`src/rtl/manch_pkg.sv`:
```
// Shared types and constants for the Manchester receive path.
//   state_e               decoder FSM states
//   BIT0/1_LEVEL_AFTER_MID line level that follows the mid-bit edge of a 0 / 1
//   ERR_CNT_W             width of the saturating violation counter
package manch_pkg;

  typedef enum logic [1:0] {
    StHunt   = 2'd0,
    StAcq    = 2'd1,
    StLocked = 2'd2
  } state_e;

  // 0 = low-then-high, 1 = high-then-low
  localparam logic BIT0_LEVEL_AFTER_MID = 1'b1;
  localparam logic BIT1_LEVEL_AFTER_MID = 1'b0;

  localparam int unsigned ERR_CNT_W = 8;

  // Saturating increment for the violation counter.
  function automatic logic [ERR_CNT_W-1:0] err_inc(input logic [ERR_CNT_W-1:0] c);
    return (c == '1) ? c : c + ERR_CNT_W'(1);
  endfunction

endpackage

```
`src/rtl/manchester_rx_decoder_if.sv`:
```
// Bundle between the line side and the Manchester decoder.
//   code        Manchester line, asynchronous to the decoder clock
//   data_out    decoded bit, held until the next data_valid
//   data_valid  one-cycle strobe qualifying data_out
//   locked      decoder has mid-bit phase
//   fail        one-cycle strobe on a coding or timing violation
//   err_cnt     saturating violation counter
// master = line source / consumer of results, slave = decoder.
interface manchester_rx_decoder_if;
  import manch_pkg::*;

  logic                 code;
  logic                 data_out;
  logic                 data_valid;
  logic                 locked;
  logic                 fail;
  logic [ERR_CNT_W-1:0] err_cnt;

  modport master (
    output code,
    input  data_out, data_valid, locked, fail, err_cnt
  );

  modport slave (
    input  code,
    output data_out, data_valid, locked, fail, err_cnt
  );
endinterface

```
`src/rtl/sync_edge_det.sv`:
```
// Retimes the asynchronous line into the clk domain and detects level changes.
//   clk_i   system clock
//   rst_i   asynchronous active-high reset
//   code_i  raw line
//   lvl_o   synchronised (optionally inverted) line level
//   edge_o  high for one cycle after each level change of lvl_o
module sync_edge_det #(
  parameter bit INVERT = 1'b0
) (
  input  logic clk_i,
  input  logic rst_i,
  input  logic code_i,
  output logic lvl_o,
  output logic edge_o
);

  logic s1_q, s2_q, s3_q;

  always_ff @(posedge clk_i or posedge rst_i) begin
    if (rst_i) begin
      s1_q <= 1'b0;
      s2_q <= 1'b0;
      s3_q <= 1'b0;
    end else begin
      s1_q <= code_i ^ INVERT;
      s2_q <= s1_q;
      s3_q <= s2_q;
    end
  end

  assign lvl_o  = s2_q;
  assign edge_o = s2_q ^ s3_q;

endmodule

```
`src/rtl/manchester_rx_decoder.sv`:
```
// Oversampling Manchester decoder: acquires mid-bit phase from edge spacing and
// emits recovered NRZ bits, lock status and violation reporting.
//   clk  system sampling clock
//   rst  asynchronous active-high reset
//   rx   slave side of manchester_rx_decoder_if (code in; data_out, data_valid,
//        locked, fail, err_cnt out)
module manchester_rx_decoder
  import manch_pkg::*;
#(
  parameter int unsigned HALF_BIT = 16,
  parameter int unsigned TOL      = 4,
  parameter int unsigned INVERT   = 0
) (
  input logic                    clk,
  input logic                    rst,
  manchester_rx_decoder_if.slave rx
);

  localparam int unsigned CntW = $clog2(2 * HALF_BIT + TOL + 2);
  localparam logic [CntW-1:0] CntMax = '1;

  localparam logic [CntW:0] ShortLo = (CntW + 1)'(HALF_BIT - TOL);
  localparam logic [CntW:0] ShortHi = (CntW + 1)'(HALF_BIT + TOL);
  localparam logic [CntW:0] LongLo  = (CntW + 1)'(2 * HALF_BIT - TOL);
  localparam logic [CntW:0] LongHi  = (CntW + 1)'(2 * HALF_BIT + TOL);

  logic lvl, line_edge;

  sync_edge_det #(
    .INVERT(INVERT != 0)
  ) u_sync (
    .clk_i (clk),
    .rst_i (rst),
    .code_i(rx.code),
    .lvl_o (lvl),
    .edge_o(line_edge)
  );

  state_e               state_q;
  logic [CntW-1:0]      cnt_q;
  logic                 bnd_seen_q;
  logic                 data_q;
  logic                 valid_q;
  logic                 fail_q;
  logic [ERR_CNT_W-1:0] err_q;

  // cnt restarts at 0 in the cycle after an edge, so the edge-to-edge distance
  // in cycles seen when the next edge arrives is cnt + 1.
  logic [CntW:0] ivl;
  logic          in_short, in_long, overdue;

  assign ivl      = {1'b0, cnt_q} + (CntW + 1)'(1);
  assign in_short = (ivl >= ShortLo) && (ivl <= ShortHi);
  assign in_long  = (ivl >= LongLo) && (ivl <= LongHi);
  assign overdue  = ivl > LongHi;

  always_ff @(posedge clk or posedge rst) begin
    if (rst) begin
      state_q    <= StHunt;
      cnt_q      <= '0;
      bnd_seen_q <= 1'b0;
      data_q     <= 1'b0;
      valid_q    <= 1'b0;
      fail_q     <= 1'b0;
      err_q      <= '0;
    end else begin
      valid_q <= 1'b0;
      fail_q  <= 1'b0;
      if (cnt_q != CntMax) begin
        cnt_q <= cnt_q + CntW'(1);
      end
      case (state_q)
        StHunt: begin
          bnd_seen_q <= 1'b0;
          if (line_edge) begin
            cnt_q   <= '0;
            state_q <= StAcq;
          end
        end
        StAcq: begin
          // Bad spacing here is acquisition noise: restart the measurement only.
          if (line_edge) begin
            cnt_q <= '0;
            if (in_long) begin
              data_q     <= (lvl == BIT1_LEVEL_AFTER_MID);
              valid_q    <= 1'b1;
              bnd_seen_q <= 1'b0;
              state_q    <= StLocked;
            end
          end else if (overdue) begin
            cnt_q <= '0;
          end
        end
        StLocked: begin
          // An edge wins over the missing-transition timeout in the same cycle.
          if (line_edge && in_long) begin
            data_q     <= (lvl == BIT1_LEVEL_AFTER_MID);
            valid_q    <= 1'b1;
            cnt_q      <= '0;
            bnd_seen_q <= 1'b0;
          end else if (line_edge && in_short && !bnd_seen_q) begin
            // Bit-boundary edge; cnt keeps measuring from the mid-bit edge.
            bnd_seen_q <= 1'b1;
          end else if (line_edge || overdue) begin
            fail_q     <= 1'b1;
            err_q      <= err_inc(err_q);
            cnt_q      <= '0;
            bnd_seen_q <= 1'b0;
            state_q    <= StHunt;
          end
        end
        default: state_q <= StHunt;
      endcase
    end
  end

  assign rx.data_out   = data_q;
  assign rx.data_valid = valid_q;
  assign rx.locked     = (state_q == StLocked);
  assign rx.fail       = fail_q;
  assign rx.err_cnt    = err_q;

endmodule

```
`src/flat_wrapper.sv`:
```
// flat-port wrapper written by rule: the top's interface ports become plain ports
module manchester_rx_decoder_flat import manch_pkg::*;
#(
  parameter int unsigned HALF_BIT = 16,
  parameter int unsigned TOL      = 4,
  parameter int unsigned INVERT   = 0
)
  (clk, rst, rx_code, rx_data_out, rx_data_valid, rx_locked, rx_fail, rx_err_cnt);
  manchester_rx_decoder_if rx_i ();
  input logic clk;
  input logic rst;
  input wire logic [$bits(rx_i.code)-1:0] rx_code;
  output wire logic [$bits(rx_i.data_out)-1:0] rx_data_out;
  output wire logic [$bits(rx_i.data_valid)-1:0] rx_data_valid;
  output wire logic [$bits(rx_i.locked)-1:0] rx_locked;
  output wire logic [$bits(rx_i.fail)-1:0] rx_fail;
  output wire logic [$bits(rx_i.err_cnt)-1:0] rx_err_cnt;
  assign rx_i.code = rx_code;
  assign rx_data_out = rx_i.data_out;
  assign rx_data_valid = rx_i.data_valid;
  assign rx_locked = rx_i.locked;
  assign rx_fail = rx_i.fail;
  assign rx_err_cnt = rx_i.err_cnt;
  manchester_rx_decoder #(.HALF_BIT(HALF_BIT), .TOL(TOL), .INVERT(INVERT)) u_core (.clk(clk), .rst(rst), .rx(rx_i));
endmodule
```
`config.mk`:
```
export PLATFORM = ihp-sg13g2
export DESIGN_NAME = manchester_rx_decoder_flat
export DESIGN_NICKNAME = d
export VERILOG_FILES = /design/src/rtl/manch_pkg.sv /design/src/rtl/manchester_rx_decoder_if.sv /design/src/rtl/sync_edge_det.sv /design/src/rtl/manchester_rx_decoder.sv /design/src/flat_wrapper.sv
export SDC_FILE = /design/constraint.sdc
export NUM_CORES = 1
export LEC_CHECK = 0
export BUFFER_PORTS_ARGS = -buffer_cell sg13g2_buf_2
export CAP_MARGIN = 20
export CORE_AREA = 22 22 85 88
export CTS_CLUSTER_DIAMETER = 80
export DETAILED_ROUTE_END_ITERATION = 12
export DIE_AREA = 0 0 107 110
export PLACE_DENSITY = 0.85
export SLEW_MARGIN = 20
export SYNTH_ARGS = -nofsm -noshare
export SYNTH_HDL_FRONTEND = slang
export SYNTH_SLANG_ARGS = --single-unit
```
`constraint.sdc`:
```
create_clock -name clk -period 2.7 [get_ports clk]
set_input_delay 0 -clock clk [delete_from_list [all_inputs] [get_ports clk]]
set_output_delay 0 -clock clk [all_outputs]
set_load 0.02 [all_outputs]
```
==> flow_summary.toml, run 1 <==
[outcome]
outcome = "finished clean"

[grt]
grt_pass1_wl_mm = 5.076
grt.overflow.total = 0
grt_start_max_net_pins = 9
metal3_usage_pct = 5.732
grt_use_metal4_pct = 0
antenna_found_initial = 0
gr-max-usage-layer = "Metal2"
grt_pass1_vias = 853
grt_usage_pct = 3.900
grt_use_metal2_pct = 10.38

[timing]
period_share_pct = 47.02
hold_viol_final = 0
fanout_violations = 0
worstMarginPinSlew_ns = 0.3395
setup_tns_ns = 0
period_minus_slack_ns = 1.270
rsz0062_at_grt = "no"
slew-limit-headroom_pct = 86.46
skew_ns = 0.006825
max_freq_mhz = 787.7
slew_viol_final = 0
setup_viol = 0

[worst_setup_path]
crit_type = "reg -> reg"
worst-path-max-fanout = 8
crit_path_end_kind = "flip-flop"
crit_top_cell = "a21oi_2"
critical_path_arrival_ns = 1.35
required_ns = 2.78
crit_path_top_delay_cell = "xnor2_1"
cp-startpoint = "u_core.u_sync.lvl_o"
r2r-start = "u_core.u_sync.lvl_o"
cp_cell_sequence = "xnor2_1, a21oi_2, a21oi_2, buf_1, nor4_1, xor2_1"
startpoint_type = "flip-flop"
cp_slowest_stage_delay_ns = 0.24

[synthesis]
syn_area_per_cell_um2 = 18.05
synth.most_common_cell = "dfrbpq_1"
synth_top_area_cell = "dfrbpq_1"
syn-instance-count = 116
synth_top_area_share_pct = 53.81
synth_common_cells = "dfrbpq_1, a21oi_1, nor2_1, inv_1, nor3_1"
ys_top_cells_by_area = "dfrbpq_1, xor2_1, a21oi_1, nor3_1, nor2_1"
yosysSeqAreaShare_pct = 53.81
ys.warnings.count = 1
synth_top_flop_cell = "dfrbpq_1"
syn-cell-area_um2 = 2094
ys_ff_latch = 23
synth.net_count = 119
synth_cell_types = 29

[power_and_ir_drop]
seqPwrFrac_pct = 78.0
switching_share_pct = 14.61
clockPowerShare_pct = 17.2
cellPowerDensity_nw_per_um2 = 261.8
switchingPower_w = 0.00008804
combPwrFrac_pct = 4.8
internal-power_w = 0.0005145
worst_ir_drop_vdd_uv = 1288
p_total_w = 0.0006027
power_leakage_nw = 119.3

[drt]
drtIter0Drc = 82
wl_mm = 3.044
wire_per_inst_um = 21.59
drc_errors = 0
antenna_left = 0
firstDrtPassIters = 4
via_per_inst = 6.099
routed-via-count = 860

[place]
place_area_um2 = 2235
detailed_place_hpwl_mm = 2.386
gp_congestion = 0.4638
portBuffers = 14

[clocking]
clock_sinks = 23
ctsResizeCount = 0
h-tree-depth = 2
clock_latency_ns = 0.20
ctsHoldBuffers = 1
clk_pin_slew_ns = 0.06
cts_root_buffer = "buf_2"
numCtsBuffers = 5
clockBufferDepth = 2
cts_tree = "done"
cts_setup_buffers = 0

[finish]
areaGrowthSynthToFinish_pct = 9.965
antenna_cells = 0
register_area_um2 = 1127
drive_gt1_share_pct = 18.44
final_util_pct = 56.98
n_fill_cell = 214
fin_area_um2 = 2302
largest_reg_flops = 8
nets = 145
multiInputGateArea_um2 = 892.7

[floorplan]
ios = 15
die_w_um = 107
rows = 17
core_area_um2 = 4041
dieArea_um2 = 11770
start_util_pct = 51.82
die_h_um = 110
taps = 0

[job]
max-cap-violations = 0

[worst_hold_path]
worst_hold_path_type = "in -> async"
per-layer routing:
metal / routed length, um / vias to the layer above / share of wire, %
Metal1: - / 478 / -
Metal2: 1728 / 364 / 57
Metal3: 1245 / 18 / 41
Metal4: 70 / 0 / 2.3
Metal5: 0 / - / 0
metrics by stage:
step	hold WS (ns)	std cells	setup WS, ns
6_report	0.1239	141	1.430
3_5_place_dp	0.09249	134	1.457
2_1_floorplan	0.03223	116	1.670
3_3_place_gp	0.09192	134	1.498
4_1_cts	0.1213	141	1.418
5_1_grt	0.1358	141	1.324
placed cells by master, fill, tap and decap left out, types with 2 or more instances in the layout:
cell / synthesis / layout
o21ai_1: 6 / 6
buf_1: 0 / 6
nor2_1: 8 / 8
a21o_1: 2 / 2
nand2b_1: 4 / 4
buf_2: 0 / 19
and4_1: 2 / 2
xnor2_1: 3 / 3
a21oi_1: 9 / 9
mux2_1: 2 / 2
nand3_1: 6 / 6
nand2_1: 5 / 5
and2_1: 2 / 2
nor4_2: 2 / 2
nor4_1: 2 / 2
nand4_1: 4 / 4
xor2_1: 6 / 6
nor2b_1: 4 / 4
nor3_1: 7 / 7
a21oi_2: 2 / 2
dfrbpq_1: 23 / 23
inv_1: 7 / 8
cell type report:
type,instances,share of cell area (%)
clock buffers,5,1.970
clock inverters,1,0.2364
inverters,8,1.970
multi-input cells,83,38.77
flip-flops and latches,23,48.94
repair buffers,21,8.117
worst paths after layout:
path | end | slack (ns) | cells after the start
worst max-delay path | u_core.rx.err_cnt[0] | 1.43 | 6
worst min-delay path | u_core.rx.err_cnt[7] | 0.12 | 2
worst max register to register | u_core.rx.err_cnt[0] | 1.43 | 6
worst min register to register | u_core.u_sync.lvl_o | 0.21 | 0
max in group asynchronous | u_core.cnt_q[2] | 2.13 | 4
min in group clk | u_core.u_sync.lvl_o | 0.21 | 0
cells by family after synthesis:
logic type / Yosys count / synth area share, %
and+or+nand+nor: 50 / 23.40
DFF: 23 / 53.81
AOI/OAI and AO/OA: 21 / 10.31
buffers and inverters: 10 / 3.553
xor gates and xnor gates: 9 / 6.239
muxes: 3 / 2.686
power groups by stage:
stage | clock network, W | registers (W) | logic [W]
floorplan | 0 | 0.000477 | 0.0000212
global placement | 0 | 0.000478 | 0.0000273
detailed placement | 0 | 0.000478 | 0.0000284
CTS | 0.000106 | 0.000470 | 0.0000294
global route | 0.000118 | 0.000470 | 0.0000330
finish | 0.000103 | 0.000470 | 0.0000290
critical path: cells and delay by family, from the launching register on:
family | cells | cell delay, ns
compound gates | 2 | 0.20
xor+xnor | 2 | 0.38
buf+inv | 1 | 0.16
flops | 1 | 0.21
simple gates | 1 | 0.20
(Power assumes the default switching activity.)
==> inputs of run 2 (changes only) <==
Settings changed: ABC_AREA set to 1, CORE_AREA 22 22 85 88 to unset, CORE_MARGIN set to 22, CORE_UTILIZATION set to 51, DIE_AREA 0 0 107 110 to unset.
Clock period 2.7 ns to 1.1 ns, I/O delays scaled along.
==> flow_summary.toml, run 2 <==
[outcome]
outcome = "finished, violations left"
failed_checks = "setup timing"

[worst_setup_path]
startpoint_type = "flip-flop"
worst-path-max-fanout = 5
reg2reg_slack_ns = -0.30
r2r-start = "u_core.cnt_q[1]"
r2r_cells = 10
crit_path_top_delay_cell = "dfrbpq_2"
crit_type = "reg -> reg"
crit_path_end_kind = "flip-flop"
critical_path_arrival_ns = 1.48
path_delay_family = "simple AND/OR/NAND/NOR gates"
required_ns = 1.18
worstReg2RegEnd = "u_core.rx.err_cnt[2]"
cp-startpoint = "u_core.cnt_q[1]"
cp_slowest_stage_delay_ns = 0.20
path_depth = 10
cp.buffers_inverters = 3
cp-endpoint = "u_core.rx.err_cnt[2]"
cp_cell_sequence = "nand2_2, nor3_2, buf_1, xor2_1, o21ai_1, and2_2, buf_2, buf_2, nand4_1, nand2_2"

[timing]
worstMarginPinSlew_ns = 0.2345
rsz0062_at_grt = "yes"
period_minus_slack_ns = 1.400
period_share_pct = 127.3
slew_viol_final = 0
skew_ns = 0.01188
fanout_violations = 0
max_freq_mhz = 714.1
hold_viol_final = 0
fin_ws_ns = -0.3003
setup_viol = 20
slew-limit-headroom_pct = 90.65

[floorplan]
die_h_um = 108.9
dieArea_um2 = 11850
ios = 15
core_area_um2 = 3890
rows = 16
die_w_um = 108.9
taps = 0
start_util_pct = 55.18

[drt]
wl_mm = 4.158
drc_errors = 0
wire_per_inst_um = 20.09
routed-via-count = 1151
via_per_inst = 5.560
routedLengthmetal2_mm = 2.305
drtIter0Drc = 110
firstDrtPassIters = 4
dr_wl_metal3_mm = 1.525
wl_metal4_um = 326
antenna_left = 0

[clocking]
clock_latency_ns = 0.20
h-tree-depth = 2
clockBufferDepth = 2
clock_sinks = 23
clk_pin_slew_ns = 0.07
cts_tree = "done"
cts_root_buffer = "buf_2"
numCtsBuffers = 5

[power_and_ir_drop]
power_leakage_nw = 86.82
cellPowerDensity_nw_per_um2 = 905.0
worst_ir_drop_vdd_uv = 13990

[synthesis]
synth_top_area_cell = "dfrbpq_1"
ys_top_cells_by_area = "dfrbpq_1, nand2_1, nand2_2, nor2_1, xnor2_1"
synth.net_count = 136
synth_common_cells = "nand2_1, dfrbpq_1, nor2_1, inv_1, nand2_2"
synth_cell_types = 22
synth.most_common_cell = "nand2_1"
syn-instance-count = 133
synth_top_area_share_pct = 52.49
yosysSeqAreaShare_pct = 52.49
syn_area_per_cell_um2 = 16.14
synth_top_flop_cell = "dfrbpq_1"
ys.warnings.count = 1
syn-cell-area_um2 = 2146
ys_ff_latch = 23

[finish]
drive_gt1_share_pct = 31.88
largest_reg_flops = 8
areaGrowthSynthToFinish_pct = 30.52
final_cell_mix = "buf_1, buf_2, nand2_2"
fin_area_um2 = 2801
antenna_cells = 0
mostFrequentLayoutCell = "buf_1"
nets = 209

[place]
detailed_place_hpwl_mm = 3.051
gp_congestion = 0.4967
portBuffers = 14
place_area_um2 = 2509
placement.setup.worst_slack_ns = -0.2922

[grt]
grt_start_max_net_pins = 9
grt_usage_pct = 5.148
antenna_found_initial = 0
grt_pass1_wl_mm = 6.753
grt.overflow.total = 0
grt_pass1_vias = 1150

[job]
max-cap-violations = 0

[worst_hold_path]
worst_hold_path_type = "in -> async"
[run 2: changes by cell type in the layout (fill, tap and decap cells not counted), sizes merged, moves of 5 or more]
cell,delta
buf,+50
nand2,+30
nor2,+5
a21oi,-5
nor3,-6
[run 2: cell type report]
cell class	count	area [um2]
inverter	11	65.32
clock buffer	7	59.88
timing repair buffer	69	557.0
sequential	23	1132
clock inverter	1	5.443
multi-input combinational	96	981.6
fill	177	1089
[run 2: report_power, final]
group	internal, W	switching (W)
combinational	0.000385	0.000456
sequential	0.00135	0.0000549
clock	0.000114	0.000176
[run 2: how the worst min path moves through the flow]
stage	start	end	slack [ns]
6_report	rst	u_core.rx.err_cnt[7]	0.09
2_1_floorplan	rx_code	u_core.u_sync.s1_q	0.03
3_3_place_gp	rx_code	u_core.u_sync.s1_q	0.09
3_5_place_dp	rx_code	u_core.u_sync.s1_q	0.1
5_1_grt	rst	u_core.rx.err_cnt[7]	0.08
4_1_cts	rst	u_core.rx.err_cnt[7]	0.08
[run 2: repair_timing]
item | in CTS | in global routing
endpoints found under the setup margin | 20 | 20
endpoints found under the hold margin | 1 | 0
gates resized for setup | 14 | 13
pin swaps | 10 | 12
hold buffers | 1 | 0
setup buffers | 23 | 5
[run 2: logic make-up after synthesis]
kind of cell	share of synthesized area (%)
DFF	52.49
buffers and inverters	5.495
xor gates and xnor gates	6.763
AOI/OAI and AO/OA	4.309
and+or+nand+nor	30.94
[run 2: metal layers]
layer   GRT usage, %  part of all wire, %  vias up
Metal1             -                    -      589
Metal2         14.50                   55      507
Metal3         6.744                   37       55
Metal4        0.4395                  7.8        0
Metal5             0                    0        -
[run 2: stage by stage]
step / util, % / power, W / hold WS, ns / TNS [ns] / instances
CTS: 70.48 / 0.002487 / 0.08011 / -4.417 / 204
floorplan: - / 0.001894 / 0.03223 / -2.223 / 133
global route: 72.01 / 0.002668 / 0.07518 / -7.515 / 207
detailed placement: 64.51 / 0.002159 / 0.09733 / -4.323 / 181
finish: 72.01 / 0.002535 / 0.09034 / -4.674 / 207
global placement: 64.51 / 0.002104 / 0.09290 / -2.531 / 181
==> inputs of run 3 (changes only) <==
Settings changed: CORE_AREA set to 22 22 85 88, CORE_MARGIN 22 to unset, CORE_UTILIZATION 51 to unset, DIE_AREA set to 0 0 107 110, HOLD_SLACK_MARGIN set to 0.02, PLACE_DENSITY 0.85 to 0.87.
Clock period 1.1 ns to 1.32 ns, I/O delays scaled along.
==> flow_summary.toml, run 3 (synthesis gave the netlist of run 2 again) <==
[outcome]
outcome = "finished, violations left"
failed_checks = "setup timing"

[clocking]
h-tree-depth = 2
clockBufferDepth = 2
cts_root_buffer = "buf_2"
cts_tree = "done"
clock_sinks = 23
clock_latency_ns = 0.20
clk_pin_slew_ns = 0.07
numCtsBuffers = 5

[place]
gp_congestion = 0.4954
portBuffers = 14
detailed_place_hpwl_mm = 2.959
placement.setup.worst_slack_ns = -0.06619
place_area_um2 = 2400

[worst_hold_path]
worst_hold_path_type = "in -> async"

[timing]
hold_viol_final = 0
fanout_violations = 0
skew_ns = 0.007716
slew-limit-headroom_pct = 90.31
fin_ws_ns = -0.08768
setup_viol = 15
period_minus_slack_ns = 1.408
rsz0062_at_grt = "yes"
slew_viol_final = 0
max_freq_mhz = 710.4
worstMarginPinSlew_ns = 0.2430
period_share_pct = 106.6

[drt]
drtIter0Drc = 79
routed-via-count = 1113
antenna_left = 0
drc_errors = 0
dr_wl_metal3_mm = 1.509
via_per_inst = 5.797
firstDrtPassIters = 4
wl_mm = 4.359
wl_metal4_um = 452
top_layer = "Metal4"
wire_per_inst_um = 22.70
routedLengthmetal2_mm = 2.397

[grt]
grt_usage_pct = 5.158
grt.overflow.total = 0
grt_start_max_net_pins = 9
grt_pass1_vias = 1079
antenna_found_initial = 0
grt_pass1_wl_mm = 6.472

[finish]
mostFrequentLayoutCell = "buf_1"
antenna_cells = 0
multiInputGateArea_um2 = 1012
largest_reg_flops = 8
register_area_um2 = 1132
areaGrowthSynthToFinish_pct = 27.13
n_fill_cell = 194
drive_gt1_share_pct = 36.98
nets = 196
final_cell_mix = "buf_1, nand2_2, buf_2"
fin_area_um2 = 2729

[floorplan]
die_h_um = 110
dieArea_um2 = 11770
rows = 17
ios = 15
core_area_um2 = 4041
taps = 0
die_w_um = 107
start_util_pct = 53.12

[power_and_ir_drop]
cellPowerDensity_nw_per_um2 = 772.0
worst_ir_drop_vdd_uv = 4360
power_leakage_nw = 99.23

[worst_setup_path]
startpoint_type = "flip-flop"
crit_path_end_kind = "flip-flop"
crit_type = "reg -> reg"
critical_path_arrival_ns = 1.50
required_ns = 1.41
worst-path-max-fanout = 7

[job]
max-cap-violations = 0
-- run 3: stage by stage --
| step | total power [W] | cells | hold slack (ns) | setup TNS, ns | utilization [%] |
|---|---|---|---|---|---|
| 2_1_floorplan | 0.001571 | 133 | 0.03223 | -0.01649 | - |
| 3_3_place_gp | 0.001710 | 167 | 0.09111 | -0.01501 | 59.41 |
| 3_5_place_dp | 0.001755 | 167 | 0.09445 | -0.4497 | 59.41 |
| 4_1_cts | 0.002000 | 188 | 0.08143 | -0.4957 | 64.53 |
| 5_1_grt | 0.002202 | 192 | 0.09463 | -3.019 | 67.53 |
| 6_report | 0.002107 | 192 | 0.08878 | -0.8533 | 67.53 |
-- run 3: power breakdown --
part,internal [W],switching (W),total [W]
Sequential,0.00112,0.0000582,0.00118
Clock,0.0000782,0.000146,0.000225
Combinational,0.000315,0.000384,0.000699
Total,0.00152,0.000589,0.00211
-- run 3: worst paths after layout --
kind | start | end | slack, ns | cells after the start
setup / recovery | u_core.cnt_q[2] | u_core.rx.err_cnt[1] | -0.09 | 11
hold / removal | rst | u_core.rx.err_cnt[0] | 0.09 | 2
setup reg to reg | u_core.cnt_q[2] | u_core.rx.err_cnt[1] | -0.09 | 11
hold reg to reg | u_core.u_sync.s1_q | u_core.u_sync.lvl_o | 0.21 | 0
max in group asynchronous | rst | u_core.rx.fail | 0.91 | 3
min in group clk | u_core.u_sync.s1_q | u_core.u_sync.lvl_o | 0.21 | 0
-- run 3: layout make-up --
| class | instances | share of cell area [%] |
|---|---|---|
| inverters | 11 | 2.460 |
| flip-flops and latches | 23 | 41.49 |
| clock buffers | 5 | 1.662 |
| multi-input cells | 96 | 37.10 |
| repair buffers | 56 | 17.09 |
| clock inverters | 1 | 0.1995 |
-- run 3: timing repair --
item / CTS / global route
pin swaps: 12 / 9
hold endpoints to repair: 1 / 0
setup buffers: 14 / 5
setup endpoints to repair: 14 / 20
gates resized for setup: 8 / 28
hold buffers: 1 / 0
-- run 3: critical path, stage by stage, from the launching register on --
cell and delay, ns:
dfrbpq_2 0.21, inv_4 0.03, nor3_2 0.13, buf_1 0.10, xor2_1 0.11, buf_1 0.11
o21ai_1 0.12, and2_2 0.15, nand3_1 0.13, buf_8 0.13, nand2_2 0.03, nand2_2 0.05
-- run 3: per-layer routing --
layer	track usage [%]	up-vias
Metal1	-	566
Metal2	14.17	487
Metal3	7.134	60
Metal4	0.1225	0
Metal5	0	-
